This design was run with modified .lib files in place of the original ASAP7 PDK's. Gate delays, capacitances and power were changed (see the excerpt below), so these are not the results of the original ASAP7. The PDK's .lef, .gds and wire RC files are unchanged.

**src/rtl/gray_seq_monitor.sv**
```systemverilog
// Gray-code sequence monitor: classifies each valid sample as up/down step, hold or error,
// tracks lock on a run of up-steps. Define GRAY_SEQ_MONITOR_WRAP_CNT_EN to build wrap_count.
module gray_seq_monitor #(
    parameter int unsigned WIDTH    = 2,
    parameter int unsigned LOCK_CNT = 4,
    parameter int unsigned ERR_W    = 8
) (
    input  logic             clk,
    input  logic             reset,
    input  logic             in_valid,
    input  logic [WIDTH-1:0] gray_in,
    output logic [WIDTH-1:0] bin_out,
    output logic             step_up,
    output logic             step_dn,
    output logic             err_pulse,
    output logic [ERR_W-1:0] err_count,
    output logic             locked,
    output logic [15:0]      wrap_count
);

    typedef enum logic [1:0] {StUnlock, StAcq, StLock} state_e;

    state_e           r_state, w_state_nxt;
    logic [3:0]       r_run, w_run_nxt;
    logic [WIDTH-1:0] r_prev_gray, r_bin;
    logic             r_step_up, r_step_dn, r_err;
    logic [ERR_W-1:0] r_err_cnt;
    logic             r_locked;

    logic [WIDTH-1:0] w_bin;
    logic [WIDTH-1:0] w_diff;
    logic             w_hold, w_one, w_seeded;
    logic             w_up, w_dn, w_err;
    logic [3:0]       w_run_inc;

    always_comb begin
        w_bin = '0;
        for (int i = 0; i < int'(WIDTH); i++) begin
            w_bin[i] = ^(gray_in >> i);
        end
    end

    assign w_diff    = gray_in ^ r_prev_gray;
    assign w_hold    = (w_diff == '0);
    assign w_one     = !w_hold && ((w_diff & (w_diff - WIDTH'(1))) == '0);
    // The first-sample flag is the UNLOCK state itself.
    assign w_seeded  = (r_state != StUnlock);
    assign w_up      = in_valid && w_seeded && w_one && (w_bin == r_bin + WIDTH'(1));
    assign w_dn      = in_valid && w_seeded && w_one && (w_bin != r_bin + WIDTH'(1));
    assign w_err     = in_valid && w_seeded && !w_hold && !w_one;
    assign w_run_inc = r_run + 4'd1;

    always_comb begin
        w_state_nxt = r_state;
        w_run_nxt   = r_run;
        if (in_valid) begin
            case (r_state)
                StUnlock: begin
                    w_state_nxt = StAcq;
                    w_run_nxt   = 4'd0;
                end
                StAcq: begin
                    if (w_up) begin
                        w_run_nxt = w_run_inc;
                        if (w_run_inc >= 4'(LOCK_CNT)) w_state_nxt = StLock;
                    end else if (w_dn || w_err) begin
                        w_run_nxt = 4'd0;
                    end
                end
                StLock: begin
                    if (w_dn || w_err) begin
                        w_state_nxt = StAcq;
                        w_run_nxt   = 4'd0;
                    end
                end
                default: begin
                    w_state_nxt = StUnlock;
                    w_run_nxt   = 4'd0;
                end
            endcase
        end
    end

    always_ff @(posedge clk) begin
        if (reset) begin
            r_state     <= StUnlock;
            r_run       <= 4'd0;
            r_prev_gray <= '0;
            r_bin       <= '0;
            r_step_up   <= 1'b0;
            r_step_dn   <= 1'b0;
            r_err       <= 1'b0;
            r_err_cnt   <= '0;
            r_locked    <= 1'b0;
        end else begin
            r_state   <= w_state_nxt;
            r_run     <= w_run_nxt;
            r_step_up <= w_up;
            r_step_dn <= w_dn;
            r_err     <= w_err;
            r_locked  <= (w_state_nxt == StLock);
            if (in_valid) begin
                r_prev_gray <= gray_in;
                r_bin       <= w_bin;
            end
            if (w_err && (r_err_cnt != {ERR_W{1'b1}})) r_err_cnt <= r_err_cnt + ERR_W'(1);
        end
    end

`ifdef GRAY_SEQ_MONITOR_WRAP_CNT_EN
    logic [15:0] r_wrap;
    logic        w_wrap_hit;

    assign w_wrap_hit = w_up && (r_bin == {WIDTH{1'b1}});

    always_ff @(posedge clk) begin
        if (reset) begin
            r_wrap <= 16'd0;
        end else if (w_wrap_hit) begin
            r_wrap <= r_wrap + 16'd1;
        end
    end

    assign wrap_count = r_wrap;
`else
    assign wrap_count = 16'd0;
`endif

    assign bin_out   = r_bin;
    assign step_up   = r_step_up;
    assign step_dn   = r_step_dn;
    assign err_pulse = r_err;
    assign err_count = r_err_cnt;
    assign locked    = r_locked;

endmodule

```
**config.mk**
```make
export PLATFORM = asap7
export DESIGN_NAME = gray_seq_monitor
export DESIGN_NICKNAME = d
export VERILOG_FILES = /design/src/rtl/gray_seq_monitor.sv
export SDC_FILE = /design/constraint.sdc
export NUM_CORES = 1
export LEC_CHECK = 0
export ABC_CLOCK_PERIOD_IN_PS = 1140
export BUFFER_PORTS_ARGS = -buffer_cell BUFx2_ASAP7_75t_R
export CAP_MARGIN = 15
export CORE_MARGIN = 2
export CORE_UTILIZATION = 60
export CORNER = WC
export CTS_BUF_LIST = BUFx8_ASAP7_75t_R
export CTS_CLUSTER_DIAMETER = 10
export CTS_CLUSTER_SIZE = 28
export DETAILED_ROUTE_END_ITERATION = 8
export PLACE_DENSITY = 0.89
export SLEW_MARGIN = 20
export SYNTH_ARGS = -nofsm -noshare
export SYNTH_HDL_FRONTEND = slang
export SYNTH_SLANG_ARGS = --single-unit
export TNS_END_PERCENT = 50
export WC_NLDM_LIB_FILES = /design/modified/asap7sc7p5t_AO_RVT_SS_nldm_211120.lib /design/modified/asap7sc7p5t_INVBUF_RVT_SS_nldm_220122.lib /design/modified/asap7sc7p5t_OA_RVT_SS_nldm_211120.lib /design/modified/asap7sc7p5t_SIMPLE_RVT_SS_nldm_211120.lib /design/modified/asap7sc7p5t_SEQ_RVT_SS_nldm_220123.lib
```
**constraint.sdc**
```tcl
# times in ps, capacitances in fF
create_clock -name clk -period 1140 [get_ports clk]
set_clock_uncertainty 5 [all_clocks]
set_input_delay 114 -clock clk [delete_from_list [all_inputs] [get_ports clk]]
set_output_delay 114 -clock clk [all_outputs]
set_load 5 [all_outputs]
```
**asap7_excerpts/config.mk**
```make
# Excerpt of asap7/config.mk
# The design's config.mk overrides what is set with ?=.
export DONT_USE_CELLS          = *x1p*_ASAP7* *xp*_ASAP7*
export DONT_USE_CELLS          += SDF* ICG*
export PLACE_DENSITY ?= 0.60
export MIN_ROUTING_LAYER       ?= M2
export MIN_CLK_ROUTING_LAYER   ?= M4
export MAX_ROUTING_LAYER       ?= M7
```
**asap7_excerpts/tech.lef**
```lef
# Excerpt of asap7/lef/asap7_tech_1x_201209.lef
LAYER M1
  TYPE ROUTING ;
  DIRECTION VERTICAL ;
  PITCH 0.036 ;
  WIDTH 0.018 ;
END M1
LAYER M2
  TYPE ROUTING ;
  DIRECTION HORIZONTAL ;
  WIDTH 0.018 ;
  PITCH 0.045 0.036 ;
END M2
LAYER M3
  TYPE ROUTING ;
  DIRECTION VERTICAL ;
  PITCH 0.036 ;
  WIDTH 0.018 ;
END M3
LAYER M4
  TYPE ROUTING ;
  DIRECTION HORIZONTAL ;
  PITCH 0.048 ;
  WIDTH 0.024 ;
END M4
LAYER M5
  TYPE ROUTING ;
  DIRECTION VERTICAL ;
  PITCH 0.048 ;
  WIDTH 0.024 ;
END M5
LAYER M6
  TYPE ROUTING ;
  DIRECTION HORIZONTAL ;
  PITCH 0.064 ;
  WIDTH 0.032 ;
END M6
LAYER M7
  TYPE ROUTING ;
  DIRECTION VERTICAL ;
  PITCH 0.064 ;
  WIDTH 0.032 ;
  TYPE ROUTING ;
  DIRECTION VERTICAL ;
END M7
# Excerpt of asap7/lef/asap7sc7p5t_28_R_1x_220121a.lef
SITE asap7sc7p5t
  CLASS CORE ;
  SIZE 0.054 BY 0.270 ;
END asap7sc7p5t
```
**asap7_excerpts/setRC.tcl**
```tcl
# Excerpt of asap7/setRC.tcl
# kohm/um and fF/um, for estimates until the routed wires are extracted.
set_layer_rc -layer M2 -resistance 4.62311E-02 -capacitance 1.84542E-01
set_layer_rc -layer M3 -resistance 3.63251E-02 -capacitance 1.53955E-01
set_layer_rc -layer M4 -resistance 2.03083E-02 -capacitance 1.89434E-01
set_layer_rc -layer M5 -resistance 1.93005E-02 -capacitance 1.71593E-01
set_layer_rc -layer M6 -resistance 1.18619E-02 -capacitance 1.76146E-01
set_layer_rc -layer M7 -resistance 1.25311E-02 -capacitance 1.47030E-01
set_wire_rc -signal -resistance 3.23151E-02 -capacitance 1.73323E-01
set_wire_rc -clock -resistance 5.13971E-02 -capacitance 1.44549E-01
```
**asap7_excerpts/modified/cells.lib**
```liberty
/* modified .lib: these are not the original PDK's values */
/* Excerpt of the modified library that the flow read. Cells: for some kinds of gate, the type with
   the most total area after synthesis of the first run. Some cells of the worst setup path after
   synthesis of the first run are included. Delay tables are given for some arcs of that path, cut
   to the rows and columns near its slews and loads. Of an arc's conditions, only those that set its
   delay on the path are kept. The other tables are samples, cut to their first index points. All
   files have the units and conditions of the first. Other cells, attributes and tables are omitted.
   */
/* /design/modified/asap7sc7p5t_AO_RVT_SS_nldm_211120.lib (modified) */
library (asap7sc7p5t_AO_RVT_SS_nldm_211120) {
  delay_model : table_lookup;
  capacitive_load_unit (1,ff);
  leakage_power_unit : "1pW";
  time_unit : "1ps";
  voltage_unit : "1V";
  nom_voltage : 0.63;
  lu_table_template (delay_template_7x7_x1) {
    variable_1 : input_net_transition;
    variable_2 : total_output_net_capacitance;
  }
  cell (AO21x1_ASAP7_75t_R) {
    area : 0.08748;
    leakage_power () {
      value : 1100.94;
    }
    pin (Y) {
      direction : output;
      function : "(A1 * A2) + (B)";
      timing () {
        related_pin : "A1";
        timing_sense : positive_unate;
        timing_type : combinational;
        cell_rise (delay_template_7x7_x1) {
          index_1 ("5, 10");
          index_2 ("0.72, 1.44");
          values ( \
            "21.5868, 26.1803", \
            "22.6914, 27.2877" \
          );
        }
      }
    }
    pin (A1) {
      direction : input;
      capacitance : 0.529941;
      rise_capacitance : 0.529941;
      fall_capacitance : 0.522272;
    }
    pin (A2) {
      direction : input;
      capacitance : 0.5441;
      rise_capacitance : 0.543854;
      fall_capacitance : 0.5441;
    }
    pin (B) {
      direction : input;
      capacitance : 0.545015;
      rise_capacitance : 0.541101;
      fall_capacitance : 0.545015;
    }
  }
}
/* /design/modified/asap7sc7p5t_INVBUF_RVT_SS_nldm_220122.lib (modified) */
library (asap7sc7p5t_INVBUF_RVT_SS_nldm_211120) {
  lu_table_template (delay_template_7x7_x1) {
    variable_1 : input_net_transition;
    variable_2 : total_output_net_capacitance;
  }
  power_lut_template (power_template_7x7_x1) {
    variable_1 : input_transition_time;
    variable_2 : total_output_net_capacitance;
  }
  cell (BUFx2_ASAP7_75t_R) {
    area : 0.0729;
    leakage_power () {
      value : 1489.86;
    }
    pin (Y) {
      direction : output;
      function : "A";
      internal_power () {
        related_pin : "A";
        rise_power (power_template_7x7_x1) {
          index_1 ("5, 10, 20");
          index_2 ("1.44, 2.88");
          values ( \
            "0.132826, 0.138876", \
            "0.13099, 0.136837", \
            "0.12695, 0.131904" \
          );
        }
      }
    }
    pin (A) {
      direction : input;
      capacitance : 0.541955;
      rise_capacitance : 0.541955;
      fall_capacitance : 0.541821;
    }
  }
  cell (BUFx6f_ASAP7_75t_R) {
    area : 0.1458;
    pin (Y) {
      direction : output;
      function : "A";
      timing () {
        related_pin : "A";
        timing_sense : positive_unate;
        timing_type : combinational;
        cell_rise (delay_template_7x7_x1) {
          index_1 ("5, 10");
          index_2 ("2.88, 5.76, 11.52");
          values ( \
            "13.3468, 15.8088, 20.1772", \
            "14.583, 17.087, 21.4189" \
          );
        }
      }
    }
    pin (A) {
      direction : input;
      capacitance : 1.19759;
      rise_capacitance : 1.19759;
      fall_capacitance : 1.19628;
    }
  }
  cell (INVx1_ASAP7_75t_R) {
    area : 0.04374;
    leakage_power () {
      value : 572.798;
    }
    pin (Y) {
      direction : output;
      function : "!A";
      timing () {
        related_pin : "A";
        timing_sense : negative_unate;
        timing_type : combinational;
        cell_rise (delay_template_7x7_x1) {
          index_1 ("5, 10, 20");
          index_2 ("0.72, 1.44");
          values ( \
            "8.64435, 12.7223", \
            "10.1838, 14.2898", \
            "13.2327, 17.4251" \
          );
        }
      }
    }
    pin (A) {
      direction : input;
      capacitance : 0.607704;
      rise_capacitance : 0.607704;
      fall_capacitance : 0.607018;
    }
  }
}
/* /design/modified/asap7sc7p5t_OA_RVT_SS_nldm_211120.lib (modified) */
library (asap7sc7p5t_OA_RVT_SS_nldm_211120) {
  lu_table_template (delay_template_7x7_x1) {
    variable_1 : input_net_transition;
    variable_2 : total_output_net_capacitance;
  }
  power_lut_template (power_template_7x7_x1) {
    variable_1 : input_transition_time;
    variable_2 : total_output_net_capacitance;
  }
  cell (OA211x2_ASAP7_75t_R) {
    area : 0.11664;
    leakage_power () {
      value : 1212.15;
    }
    pin (Y) {
      direction : output;
      function : "(A1 * B * C) + (A2 * B * C)";
      internal_power () {
        related_pin : "C";
        when : "(!A1 * A2 * B)";
        rise_power (power_template_7x7_x1) {
          index_1 ("5, 10, 20");
          index_2 ("1.44, 2.88");
          values ( \
            "0.160066, 0.164261", \
            "0.159314, 0.163521", \
            "0.157989, 0.16253" \
          );
        }
      }
    }
    pin (A1) {
      direction : input;
      capacitance : 0.49777;
      rise_capacitance : 0.495059;
      fall_capacitance : 0.49777;
    }
    pin (A2) {
      direction : input;
      capacitance : 0.529543;
      rise_capacitance : 0.529543;
      fall_capacitance : 0.529048;
    }
    pin (B) {
      direction : input;
      capacitance : 0.401436;
      rise_capacitance : 0.401436;
      fall_capacitance : 0.395929;
    }
    pin (C) {
      direction : input;
      capacitance : 0.412672;
      rise_capacitance : 0.412672;
      fall_capacitance : 0.405096;
    }
  }
  cell (OAI21x1_ASAP7_75t_R) {
    area : 0.11664;
    pin (Y) {
      direction : output;
      function : "(!A1 * !A2) + (!B)";
      timing () {
        related_pin : "B";
        timing_sense : negative_unate;
        timing_type : combinational;
        when : "(!A1 * A2)";
        cell_fall (delay_template_7x7_x1) {
          index_1 ("40, 80");
          index_2 ("2.88, 5.76");
          values ( \
            "21.3967, 29.691", \
            "28.4131, 38.554" \
          );
        }
      }
    }
    pin (A1) {
      direction : input;
      capacitance : 1.13106;
      rise_capacitance : 1.13106;
      fall_capacitance : 1.12033;
    }
    pin (A2) {
      direction : input;
      capacitance : 0.961804;
      rise_capacitance : 0.961804;
      fall_capacitance : 0.959749;
    }
    pin (B) {
      direction : input;
      capacitance : 1.28432;
      rise_capacitance : 1.2833;
      fall_capacitance : 1.28432;
    }
  }
}
/* /design/modified/asap7sc7p5t_SIMPLE_RVT_SS_nldm_211120.lib (modified) */
library (asap7sc7p5t_SIMPLE_RVT_SS_nldm_211120) {
  lu_table_template (delay_template_7x7_x1) {
    variable_1 : input_net_transition;
    variable_2 : total_output_net_capacitance;
  }
  cell (AND2x2_ASAP7_75t_R) {
    area : 0.08748;
    leakage_power () {
      value : 1603.51;
    }
    pin (Y) {
      direction : output;
      function : "(A * B)";
    }
    pin (A) {
      direction : input;
      capacitance : 0.492246;
      rise_capacitance : 0.492246;
      fall_capacitance : 0.480869;
    }
    pin (B) {
      direction : input;
      capacitance : 0.539427;
      rise_capacitance : 0.538877;
      fall_capacitance : 0.539427;
    }
  }
  cell (AND4x2_ASAP7_75t_R) {
    area : 0.11664;
    pin (Y) {
      direction : output;
      function : "(A * B * C * D)";
      timing () {
        related_pin : "C";
        timing_sense : positive_unate;
        timing_type : combinational;
        cell_rise (delay_template_7x7_x1) {
          index_1 ("40, 80");
          index_2 ("1.44, 2.88, 5.76, 11.52");
          values ( \
            "64.6842, 72.8235, 86.0344, 108.726", \
            "72.772, 81.0161, 94.2235, 116.963" \
          );
        }
      }
    }
    pin (A) {
      direction : input;
      capacitance : 0.60711;
      rise_capacitance : 0.60666;
      fall_capacitance : 0.60711;
    }
    pin (B) {
      direction : input;
      capacitance : 0.56116;
      rise_capacitance : 0.56116;
      fall_capacitance : 0.55067;
    }
    pin (C) {
      direction : input;
      capacitance : 0.557168;
      rise_capacitance : 0.557168;
      fall_capacitance : 0.54568;
    }
    pin (D) {
      direction : input;
      capacitance : 0.576608;
      rise_capacitance : 0.576608;
      fall_capacitance : 0.563815;
    }
  }
  cell (NAND2x1_ASAP7_75t_R) {
    area : 0.08748;
    leakage_power () {
      value : 683.333;
    }
    pin (Y) {
      direction : output;
      function : "(!A) + (!B)";
      timing () {
        related_pin : "B";
        timing_sense : negative_unate;
        timing_type : combinational;
        cell_rise (delay_template_7x7_x1) {
          index_1 ("10, 20, 40");
          index_2 ("0.72, 1.44");
          values ( \
            "15.9157, 21.5612", \
            "20.0047, 25.4445", \
            "26.3403, 33.502" \
          );
        }
      }
    }
    pin (A) {
      direction : input;
      capacitance : 0.943397;
      rise_capacitance : 0.943397;
      fall_capacitance : 0.910268;
    }
    pin (B) {
      direction : input;
      capacitance : 0.942933;
      rise_capacitance : 0.942839;
      fall_capacitance : 0.942933;
    }
  }
  cell (NOR2x1_ASAP7_75t_R) {
    area : 0.08748;
    leakage_power () {
      value : 1311.95;
    }
    pin (Y) {
      direction : output;
      function : "(!A * !B)";
      timing () {
        related_pin : "A";
        timing_sense : negative_unate;
        timing_type : combinational;
        cell_rise (delay_template_7x7_x1) {
          index_1 ("5, 10");
          index_2 ("0.72, 1.44");
          values ( \
            "12.2713, 16.3634", \
            "13.7076, 17.83" \
          );
        }
      }
    }
    pin (A) {
      direction : input;
      capacitance : 1.03423;
      rise_capacitance : 1.0044;
      fall_capacitance : 1.03423;
    }
    pin (B) {
      direction : input;
      capacitance : 1.05122;
      rise_capacitance : 1.05122;
      fall_capacitance : 1.04932;
    }
  }
  cell (OR3x1_ASAP7_75t_R) {
    area : 0.08748;
    leakage_power () {
      value : 877.27;
    }
    pin (Y) {
      direction : output;
      function : "(A) + (B) + (C)";
    }
    pin (A) {
      direction : input;
      capacitance : 0.604097;
      rise_capacitance : 0.604097;
      fall_capacitance : 0.603283;
    }
    pin (B) {
      direction : input;
      capacitance : 0.561993;
      rise_capacitance : 0.55474;
      fall_capacitance : 0.561993;
    }
    pin (C) {
      direction : input;
      capacitance : 0.562566;
      rise_capacitance : 0.552739;
      fall_capacitance : 0.562566;
    }
  }
  cell (OR5x1_ASAP7_75t_R) {
    area : 0.11664;
    pin (Y) {
      direction : output;
      function : "(A) + (B) + (C) + (D) + (E)";
      timing () {
        related_pin : "E";
        timing_sense : positive_unate;
        timing_type : combinational;
        cell_fall (delay_template_7x7_x1) {
          index_1 ("10, 20, 40");
          index_2 ("1.44, 2.88, 5.76");
          values ( \
            "74.9511, 85.5902, 102.734", \
            "76.755, 87.3724, 104.54", \
            "79.6806, 90.3261, 107.473" \
          );
        }
      }
    }
    pin (A) {
      direction : input;
      capacitance : 0.531364;
      rise_capacitance : 0.531364;
      fall_capacitance : 0.529074;
    }
    pin (B) {
      direction : input;
      capacitance : 0.478213;
      rise_capacitance : 0.471353;
      fall_capacitance : 0.478213;
    }
    pin (C) {
      direction : input;
      capacitance : 0.476513;
      rise_capacitance : 0.467584;
      fall_capacitance : 0.476513;
    }
    pin (D) {
      direction : input;
      capacitance : 0.477921;
      rise_capacitance : 0.467403;
      fall_capacitance : 0.477921;
    }
    pin (E) {
      direction : input;
      capacitance : 0.518837;
      rise_capacitance : 0.507231;
      fall_capacitance : 0.518837;
    }
  }
  cell (TIELOx1_ASAP7_75t_R) {
    area : 0.04374;
    leakage_power () {
      value : 1.87695;
    }
    pin (L) {
      direction : output;
      function : "0";
    }
  }
  cell (XNOR2x1_ASAP7_75t_R) {
    area : 0.17496;
    pin (Y) {
      direction : output;
      function : "(A * B) + (!A * !B)";
      timing () {
        related_pin : "A";
        timing_sense : positive_unate;
        timing_type : combinational;
        when : "B";
        cell_rise (delay_template_7x7_x1) {
          index_1 ("5, 10, 20, 40");
          index_2 ("0.72, 1.44, 2.88, 5.76");
          values ( \
            "30.1612, 33.7954, 39.7521, 50.49", \
            "31.6944, 35.2442, 41.4191, 52.176", \
            "35.3631, 38.782, 44.8121, 55.7178", \
            "42.1059, 45.6438, 51.7515, 62.5961" \
          );
        }
      }
    }
    pin (A) {
      direction : input;
      capacitance : 1.62993;
      rise_capacitance : 1.61595;
      fall_capacitance : 1.62993;
    }
    pin (B) {
      direction : input;
      capacitance : 1.64025;
      rise_capacitance : 1.63351;
      fall_capacitance : 1.64025;
    }
  }
  cell (XNOR2x2_ASAP7_75t_R) {
    area : 0.16038;
    leakage_power () {
      value : 3083.16;
    }
    pin (Y) {
      direction : output;
      function : "(A * B) + (!A * !B)";
    }
    pin (A) {
      direction : input;
      capacitance : 1.05556;
      rise_capacitance : 1.05461;
      fall_capacitance : 1.05556;
    }
    pin (B) {
      direction : input;
      capacitance : 1.00479;
      rise_capacitance : 1.00479;
      fall_capacitance : 0.905168;
    }
  }
}
/* /design/modified/asap7sc7p5t_SEQ_RVT_SS_nldm_220123.lib (modified) */
library (asap7sc7p5t_SEQ_RVT_SS_nldm_220123) {
  lu_table_template (delay_template_7x7) {
    variable_1 : input_net_transition;
    variable_2 : total_output_net_capacitance;
  }
  power_lut_template (passive_power_template_7x1) {
    variable_1 : input_transition_time;
  }
  cell (DFFHQNx1_ASAP7_75t_R) {
    area : 0.2916;
    leakage_power () {
      value : 2172.29;
    }
    pin (QN) {
      direction : output;
      function : "IQN";
      timing () {
        related_pin : "CLK";
        timing_sense : non_unate;
        timing_type : rising_edge;
        cell_rise (delay_template_7x7) {
          index_1 ("5, 10");
          index_2 ("0.72, 1.44, 2.88");
          values ( \
            "49.6033, 55.105, 64.1137", \
            "50.9044, 56.4023, 65.4152" \
          );
        }
      }
    }
    pin (CLK) {
      direction : input;
      capacitance : 0.477903;
      rise_capacitance : 0.477827;
      fall_capacitance : 0.477903;
      internal_power () {
        when : "(!D * !QN)";
        fall_power (passive_power_template_7x1) {
          index_1 ("5, 10, 20");
          values ( \
            "0.38812, 0.386311, 0.382788" \
          );
        }
      }
    }
    pin (D) {
      direction : input;
      capacitance : 0.561457;
      rise_capacitance : 0.561457;
      fall_capacitance : 0.554963;
    }
    ff (IQN,IQNN) {
      clocked_on : "CLK";
      next_state : "!D";
    }
  }
}
```
(results with the modified .lib)
== Cells and area after synthesis of the first run, for the excerpt's cell types ==
{| class="wikitable"
|+ Cells by type
! cell type !! count !! total area (sq um)
|-
| DFFHQNx1 || 21 || 6.124
|-
| BUFx2 || 23 || 1.677
|-
| OA211x2 || 10 || 1.166
|-
| INVx1 || 25 || 1.094
|-
| NAND2x1 || 8 || 0.700
|-
| AND2x2 || 7 || 0.612
|-
| OR3x1 || 7 || 0.612
|-
| AO21x1 || 6 || 0.525
|-
| XNOR2x2 || 3 || 0.481
|-
| OAI21x1 || 3 || 0.350
|-
| XNOR2x1 || 2 || 0.350
|-
| BUFx6f || 2 || 0.292
|-
| NOR2x1 || 3 || 0.262
|-
| AND4x2 || 1 || 0.117
|-
| OR5x1 || 1 || 0.117
|-
| TIELOx1 || 1 || 0.044
|-
| other types (15) || 31 || 3.820
|-
| all cells || 154 || 18.342
|}

== Cell delays on the worst setup path before layout of the first run ==
No wires, ideal clock.

* Path kind: input to register
* Input arrival: 114.0 ps

{| class="wikitable"
|+ Arcs
! cell type !! timing arc !! edge in and out !! slew at the input (ps) !! fanout !! load capacitance (fF) !! cell delay (ps) !! arrival at the output (ps)
|-
| BUFx6f || A to Y || rise to rise || 0.0 || 6 || 5.95 || 14.7 || 128.7
|-
| XNOR2x1 || A to Y || rise to rise || 13.2 || 3 || 1.63 || 37.2 || 165.8
|-
| AND4x2 || C to Y || rise to rise || 43.7 || 4 || 2.98 || 74.1 || 239.9
|-
| OAI21x1 || B to Y || rise to fall || 41.4 || 5 || 3.85 || 24.5 || 264.4
|-
| OR5x1 || E to Y || fall to fall || 30.8 || 3 || 2.03 || 82.7 || 347.0
|-
| NAND2x1 || B to Y || fall to rise || 38.2 || 1 || 0.60 || 24.6 || 371.6
|-
| AND3x2 || C to Y || rise to rise || 29.0 || 1 || 0.56 || 46.7 || 418.3
|}

* Data arrival time: 418.3 ps
* Required time: 1,113.5 ps
* Slack: 695.2 ps

(results with the modified .lib)
==> flow_summary_export.csv, run 1 <==
group,metric,value,unit
clock_network,clockRootBuffer,"BUFx8",
routing,drt_wl_total,314,um
synth,syn-instance-count,154,
synth,yosysSeqAreaShare,0.3339,
routing,drc,0,
routing,drt-vias-per-instance,6.044,
synth,synth_most_common_cell,"INVx1",
floorplan,initial_utilization,0.6556,
timing,rsz0062_at_grt,"false",
timing,period_needed,427.4,ps
worst_setup_path,endpoint_kind,"register",
routing,avgRoutedWirePerCell,1.539,um
finish,multi_input_area,9.113,um^2
placement,io_buffers,18,
global_route,track_usage,0.04281,
worst_setup_path,crit_family,"simple AND/OR/NAND/NOR gates",
synth,syn-cell-area,18.34,um^2
global_route,grt_overflow,0,
timing,setup_ws,712.6,ps
synth,synth_area_leader_cell,"DFFHQNx1",
clock_network,cts_buffer_depth,2,
finish,ff_latch_area,6.124,um^2
clock_network,clock_latency,41,ps
power,ir_worst_vdd,0.9669,mV
synth,synth_warnings,1,
floorplan,row_count,19,
clock_network,hold_buffers,0,
synth,postSynthAreaPerCell,0.1191,um^2
floorplan,dieArea,90.78,um^2
worst_setup_path,cp_max_fo,6,
clock_network,htreeDepth,1,
status,status,"completed",
synth,async_flop_share,0,
finish,drive_above_1_share,0.3193,
worst_setup_path,critPathBufInv,1,
clock_network,clkTransAtPathRegs,16,ps
worst_setup_path,worstPathArrival,448,ps
clock_network,clock-sinks,21,
clock_network,cts_setup_buffers,0,
global_route,grt_pass1_wl,510,um
finish,post-route-util,0.7160,
routing,drt_iter0_drc,12,
synth,ys_top_cells_by_count,"25 x INVx1, 23 x BUFx2, 21 x DFFHQNx1",
placement,place_area,19.45,um^2
global_route,grt_pass1_vias,1154,
floorplan,fp.coreArea,27.98,um^2
routing,via_count,1233,
floorplan,die_y,9.528,um
timing,post-route-period-util,0.3749,
min_path,min-delay-path-class,"register to register",
finish,syn_to_final_growth,9.219,%
routing,antenna_left,0,
power,pwr_density_cell,1757,mW/mm^2
synth,synth_cell_type_count,31,
timing,hold_ws,56.50,ps
finish,antenna_cells,0,
worst_setup_path,max_stage_delay,85,ps
finish,finalInstanceArea,20.03,um^2
worst_setup_path,cp-start-kind,"input pin",
worst_setup_path,worstSetupPathType,"input pin to register",
timing,maxSlewViolCount,0,
timing,max_slew_margin,0.5679,
worst_setup_path,required,1161,ps
timing,final.setup.tns,0,ps
clock_network,numCtsBuffers,3,
power,p_leak,173.9,nW
floorplan,die_w,9.528,um
synth,synth_area_leaders,"DFFHQNx1 33%, BUFx2 9.1%, OA211x2 6.4%",
floorplan,num_io_pins,35,
power,total_power,35.19,uW
clock_network,ctsResizeCount,0,
finish,layout.nets,172,
timing,finalSetupViolations,0,
placement,hpwl,256.4,um
timing,hold_violations,0,
synth,synthFlopType,"DFFHQNx1",
finish,finalNonFillerCells,204,
run,drv_cap,0,
synth,ys_ff_latch,21,
synth,yosysTopAreaCellShare,0.3339,
global_route,grt_max_degree,18,
finish,fillers,142,
timing,fmax,2340,MHz
clock_network,cts_tree,"done",
placement,place_congestion,0.5195,
worst_setup_path,slowest_stage,"OR5x1",
routing,drt-pass1-iter-count,3,
timing,worst_pin_slew,138.3,ps
worst_setup_path,crit_chain,"BUFx2, XNOR2x1, AND4x2, OAI21x1, OR5x1, NAND2x1, AND3x2",
placement,placed_cells,200,
placement,pre_cts_slack,666.2,ps
[kinds of logic (layout without fill, tap and decap cells)]
family	after synthesis	count (layout)	synth area share
flops	21	21	0.3339
buf+inv	50	47	0.1669
other cells	1	16	0.002385
compound gates	32	32	0.2091
simple gates	42	42	0.2162
xor+xnor	8	8	0.07154
[flip-flops by register name, indices dropped and copies added (netlist names)]
signal       cells
step_up          1
r_state          2
step_dn          1
err_count        8
r_run            4
r_prev_gray      2
locked           1
err_pulse        1
bin_out          1
[per-layer routing]
layer / vias up / global-route usage / routed length (um)
M2: 656 / 0.08370 / 117
M4: 15 / 0.03261 / 47
M5: 0 / 0.01146 / 8
M1: 496 / - / -
M7: - / 0 / 0
M6: 0 / 0 / 0
M3: 66 / 0.08186 / 140
[power breakdown]
| part | internal, mW | switching [mW] |
|---|---|---|
| logic | 0.00212 | 0.00439 |
| registers | 0.0153 | 0.000499 |
| clock network | 0.00702 | 0.00574 |
| total | 0.0244 | 0.0106 |
[worst paths after layout]
check,startpoint,end,slack (ps),depth (start not counted)
hold / removal,err_count[7]$_SDFFE_PP0P_,err_count[7]$_SDFFE_PP0P_,56,1
hold reg to reg,err_count[7]$_SDFFE_PP0P_,err_count[7]$_SDFFE_PP0P_,56,1
setup / recovery,gray_in[0],err_count[4]$_SDFFE_PP0P_,713,7
setup reg to reg,r_prev_gray[1]$_SDFFE_PP0P_,err_count[4]$_SDFFE_PP0P_,715,6
[final cells by class]
class	count	area share
Clock buffer	3	0.02620
Clock inverter	1	0.002911
Inverter	25	0.05459
Multi-Input combinational cell	82	0.4549
Sequential cell	21	0.3057
Tap cell	38	0.05531
Tie cell	16	0.03493
Timing Repair Buffer	18	0.06550
[cells in the final DEF (no fill, tap or decap), types with 6 or more instances in the layout]
cell	synthesis	routed
OR3x1	7	7
AND2x2	7	7
TIELOx1	1	16
BUFx2	23	18
OA211x2	10	10
DFFHQNx1	21	21
AO21x1	6	6
INVx1	25	25
NAND2x1	8	8
Note: power is estimated with default switching activity, not from simulation.
==> run 2: changes to the inputs <==
--- a/config.mk
+++ b/config.mk
@@ -5,17 +5,17 @@
 export SDC_FILE = /design/constraint.sdc
 export NUM_CORES = 1
 export LEC_CHECK = 0
-export ABC_CLOCK_PERIOD_IN_PS = 1140
+export ABC_CLOCK_PERIOD_IN_PS = 416
 export BUFFER_PORTS_ARGS = -buffer_cell BUFx2_ASAP7_75t_R
 export CAP_MARGIN = 15
 export CORE_MARGIN = 2
-export CORE_UTILIZATION = 60
+export CORE_UTILIZATION = 55
 export CORNER = WC
 export CTS_BUF_LIST = BUFx8_ASAP7_75t_R
 export CTS_CLUSTER_DIAMETER = 10
 export CTS_CLUSTER_SIZE = 28
 export DETAILED_ROUTE_END_ITERATION = 8
-export PLACE_DENSITY = 0.89
+export PLACE_DENSITY = 0.82
 export SLEW_MARGIN = 20
 export SYNTH_ARGS = -nofsm -noshare
 export SYNTH_HDL_FRONTEND = slang
==> constraint.sdc (replaced) <==
# times in ps, capacitances in fF
create_clock -name clk -period 416 [get_ports clk]
set_clock_uncertainty 5 [all_clocks]
set_input_delay 41.6 -clock clk [delete_from_list [all_inputs] [get_ports clk]]
set_output_delay 41.6 -clock clk [all_outputs]
set_load 5 [all_outputs]
(results with the modified .lib)
==> flow_summary_export.csv, run 2 (synthesized netlist as in run 1, its figures left out) <==
group,metric,value,unit
worst_setup_path,critPathBufInv,0,
routing,drt_iter0_drc,1,
routing,drt_wl_total,328,um
timing,fmax,2558,MHz
clock_network,cts_buffer_depth,2,
timing,period_needed,390.9,ps
status,status,"completed",
placement,io_buffers,18,
clock_network,hold_buffers,0,
clock_network,numCtsBuffers,3,
clock_network,clockRootBuffer,"BUFx8",
worst_setup_path,slowest_stage,"OR5x1",
placement,hpwl,267.2,um
routing,drt-pass1-iter-count,4,
timing,hold_violations,0,
finish,antenna_cells,0,
clock_network,cts_tree,"done",
finish,final_common_cell,"INVx1",
floorplan,num_io_pins,35,
global_route,grt_overflow,0,
timing,final.setup.tns,0,ps
run,drv_cap,0,
timing,post-route-period-util,0.9398,
floorplan,die_w,9.774,um
clock_network,htreeDepth,1,
clock_network,clock_latency,41,ps
clock_network,clock-sinks,21,
worst_setup_path,r2r_slack,25,ps
finish,fillers,168,
timing,rsz0062_at_grt,"false",
timing,maxSlewViolCount,0,
finish,layout.cells.most_common_list,"25 x INVx1, 22 x BUFx2, 21 x DFFHQNx1",
clock_network,cts_setup_buffers,0,
worst_setup_path,cp-start-kind,"register",
worst_setup_path,crit_chain,"XNOR2x1, AND4x2, OAI21x1, OR5x1, NAND2x1, AND3x2",
finish,post-route-util,0.6657,
finish,ff_latch_area,6.124,um^2
finish,layout.nets,176,
global_route,grt_pass1_wl,531,um
worst_setup_path,max_stage_delay,83,ps
min_path,min-delay-path-class,"input pin to register",
floorplan,row_count,20,
finish,multi_input_area,9.113,um^2
finish,syn_to_final_growth,11.13,%
routing,drc,0,
timing,hold_ws,15.49,ps
routing,antenna_left,0,
global_route,track_usage,0.04168,
worst_setup_path,worstSetupPathType,"register to register",
floorplan,fp.coreArea,30.62,um^2
worst_setup_path,cp_max_fo,4,
timing,max_slew_margin,0.5405,
worst_setup_path,crit_family,"simple AND/OR/NAND/NOR gates",
routing,via_count,1224,
global_route,grt_max_degree,18,
worst_setup_path,worstPathArrival,413,ps
power,p_leak,177.8,nW
finish,largest_reg_flops,8,
worst_setup_path,required,438,ps
floorplan,die_y,9.774,um
global_route,grt_pass1_vias,1176,
floorplan,initial_utilization,0.5991,
clock_network,ctsResizeCount,0,
power,pwr_density_cell,4753,mW/mm^2
routing,avgRoutedWirePerCell,1.562,um
placement,place_congestion,0.5064,
timing,finalSetupViolations,0,
worst_setup_path,endpoint_kind,"register",
timing,worst_pin_slew,147.1,ps
power,ir_worst_vdd,2.973,mV
floorplan,dieArea,95.53,um^2
finish,drive_above_1_share,0.3353,
routing,drt-vias-per-instance,5.829,
clock_network,clkTransAtPathRegs,16,ps
run 2: cell count changes in the layout (fill, tap and decap cells not counted), sizes merged:
| cell | change |
|---|---|
| BUF | +4 |
run 2: cell type report:
cell class                 instances  area share
multi-input combinational         82      0.4471
sequential                        21      0.3004
timing repair buffer              22     0.07868
tap                               40     0.05722
inverter                          25     0.05365
tie                               16     0.03433
clock buffer                       3     0.02575
clock inverter                     1    0.002861
run 2: metal layers:
metal / part of all wire / GRT usage / vias to the layer above / wire, um
M4: 0.13 / 0.03307 / 15 / 43
M2: 0.38 / 0.08049 / 638 / 124
M6: 0 / 0 / 0 / 0
M7: 0 / 0 / - / 0
M3: 0.46 / 0.07855 / 66 / 151
M5: 0.027 / 0.01255 / 0 / 9
M1: - / - / 505 / -
run 2: per-stage QoR:
step | instances | power [mW] | setup WS (ps) | instance area [um^2]
finish | 210 | 0.09689 | 25.06 | 20.38
floorplan | 169 | 0.06285 | 23.69 | 19.00
CTS | 210 | 0.09709 | 23.92 | 20.38
detailed placement | 206 | 0.06241 | 22.06 | 19.80
global route | 210 | 0.09998 | 15.74 | 20.38
global placement | 206 | 0.06225 | 28.28 | 19.80
run 2: path summary, 6_finish.rpt:
check,startpoint,endpoint,depth (start not counted)
setup / recovery,r_prev_gray[0]$_SDFFE_PP0P_,err_count[4]$_SDFFE_PP0P_,6
setup reg to reg,r_prev_gray[0]$_SDFFE_PP0P_,err_count[4]$_SDFFE_PP0P_,6
hold / removal,reset,err_count[7]$_SDFFE_PP0P_,2
hold reg to reg,err_count[7]$_SDFFE_PP0P_,err_count[7]$_SDFFE_PP0P_,1
run 2: power breakdown:
group / switching (mW) / total (mW) / internal [mW]
clock network: 0.0160 / 0.0353 / 0.0192
logic: 0.0127 / 0.0190 / 0.00612
registers: 0.000852 / 0.0427 / 0.0418
==> run 3: changes to the inputs <==
--- a/config.mk
+++ b/config.mk
@@ -8,7 +8,6 @@
 export ABC_CLOCK_PERIOD_IN_PS = 416
 export BUFFER_PORTS_ARGS = -buffer_cell BUFx2_ASAP7_75t_R
 export CAP_MARGIN = 15
-export CORE_MARGIN = 2
 export CORE_UTILIZATION = 55
 export CORNER = WC
 export CTS_BUF_LIST = BUFx8_ASAP7_75t_R
(results with the modified .lib)
==> flow_summary_export.csv, run 3 (synthesized netlist as in run 1, its figures left out) <==
group,metric,value,unit
status,status,"completed",
global_route,track_usage,0.06175,
clock_network,numCtsBuffers,3,
routing,drt_iter0_drc,27,
worst_setup_path,r2r_slack,22,ps
run,drv_cap,0,
routing,drc,0,
floorplan,fp.coreArea,32.46,um^2
global_route,grt_max_degree,18,
finish,layout.cells.most_common_list,"25 x INVx1, 22 x BUFx2, 21 x DFFHQNx1",
routing,avgRoutedWirePerCell,1.368,um
finish,multi_input_area,9.113,um^2
worst_setup_path,cp-start-kind,"register",
clock_network,ctsResizeCount,0,
timing,finalSetupViolations,0,
worst_setup_path,worstPathArrival,415,ps
timing,final.setup.tns,0,ps
floorplan,die_y,7.774,um
clock_network,clkTransAtPathRegs,15,ps
clock_network,clockRootBuffer,"BUFx8",
worst_setup_path,r2r-start,"r_prev_gray[0]$_SDFFE_PP0P_",
worst_setup_path,rr_worst_depth,6,
clock_network,clock_latency,41,ps
placement,place_congestion,0.5160,
timing,maxSlewViolCount,0,
worst_setup_path,cp_max_fo,4,
finish,syn_to_final_growth,11.44,%
finish,layout.nets,176,
finish,ff_latch_area,6.124,um^2
routing,drt-pass1-iter-count,2,
min_path,hold_start,"reset",
global_route,grt_pass1_wl,477,um
global_route,grt_pass1_vias,1209,
timing,rsz0062_at_grt,"false",
clock_network,cts_buffer_depth,2,
timing,post-route-period-util,0.9466,
clock_network,cts_tree,"done",
worst_setup_path,endpoint_kind,"register",
routing,drt-vias-per-instance,6.019,
power,ir_worst_vdd,3.388,mV
timing,fmax,2540,MHz
global_route,grt_overflow,0,
finish,finalInstanceArea,20.44,um^2
clock_network,hold_buffers,0,
timing,hold_violations,0,
power,p_leak,177.8,nW
min_path,holdPathEnd,"locked$_SDFF_PP0_",
finish,drive_above_1_share,0.3353,
floorplan,die_w,7.774,um
clock_network,clock-sinks,21,
clock_network,cts_setup_buffers,0,
routing,antenna_left,0,
timing,worst_pin_slew,144.9,ps
finish,largest_reg_flops,8,
finish,fillers,178,
min_path,min_path_cells,2,
timing,hold_ws,16.21,ps
min_path,min-delay-path-class,"input pin to register",
floorplan,row_count,21,
placement,io_buffers,18,
finish,post-route-util,0.6298,
clock_network,htreeDepth,1,
floorplan,num_io_pins,35,
finish,final_common_cell,"INVx1",
finish,antenna_cells,0,
placement,hpwl,234.4,um
power,pwr_density_cell,4727,mW/mm^2
floorplan,initial_utilization,0.5652,
worst_setup_path,reg2reg_to,"err_count[4]$_SDFFE_PP0P_",
timing,max_slew_margin,0.5471,
routing,via_count,1276,
worst_setup_path,worstSetupPathType,"register to register",
routing,drt_wl_total,290,um
placement,place_area,19.86,um^2
worst_setup_path,required,437,ps
floorplan,dieArea,60.44,um^2
timing,period_needed,393.8,ps
==> run 3: final cells by class <==
cell class,count,area share
well taps,42,0.05991
clock inverters,1,0.002853
repair buffers,22,0.07846
clock buffers,3,0.02568
flip-flops and latches,21,0.2996
tie cells,16,0.03424
inverters,25,0.05349
multi-input cells,82,0.4458
==> run 3: worst max-delay path by stage <==
stage	startpoint	end	cells past startpoint
global placement	r_prev_gray[0]$_SDFFE_PP0P_	err_count[4]$_SDFFE_PP0P_	6
detailed placement	r_prev_gray[0]$_SDFFE_PP0P_	err_count[4]$_SDFFE_PP0P_	6
floorplan	r_prev_gray[0]$_SDFFE_PP0P_	err_count[4]$_SDFFE_PP0P_	6
finish	r_prev_gray[0]$_SDFFE_PP0P_	err_count[4]$_SDFFE_PP0P_	6
CTS	r_prev_gray[0]$_SDFFE_PP0P_	err_count[4]$_SDFFE_PP0P_	6
global route	r_prev_gray[0]$_SDFFE_PP0P_	err_count[4]$_SDFFE_PP0P_	6
==> run 3: power by group <==
part	internal [mW]	leakage [nW]	switching (mW)	total, mW
Combinational	0.00612	132	0.0126	0.0188
Clock	0.0192	8.39	0.0159	0.0351
Sequential	0.0418	37.4	0.000859	0.0427
Total	0.0671	178	0.0293	0.0966
==> run 3: worst max-delay path: stages (launching register included) <==
cell      delay, ps
DFFHQNx1         71
XNOR2x1          49
AND4x2           77
OAI21x1          17
OR5x1            84
NAND2x1          27
AND3x2           48
==> run 3: metrics by stage <==
step | setup WS, ps | std cells | power, mW
finish | 22.23 | 212 | 0.09662
global route | 10.79 | 212 | 0.09938
CTS | 22.48 | 212 | 0.09683
detailed placement | 19.77 | 208 | 0.06240
global placement | 28.56 | 208 | 0.06221
floorplan | 23.69 | 169 | 0.06285
==> run 3: metal layers <==
metal | routed length [um] | track usage | vias to the layer above
M7 | 0 | 0 | -
M6 | 0 | 0 | 0
M5 | 14 | 0.02398 | 0
M4 | 35 | 0.03571 | 20
M3 | 134 | 0.1180 | 74
M2 | 104 | 0.1265 | 677
M1 | - | - | 505
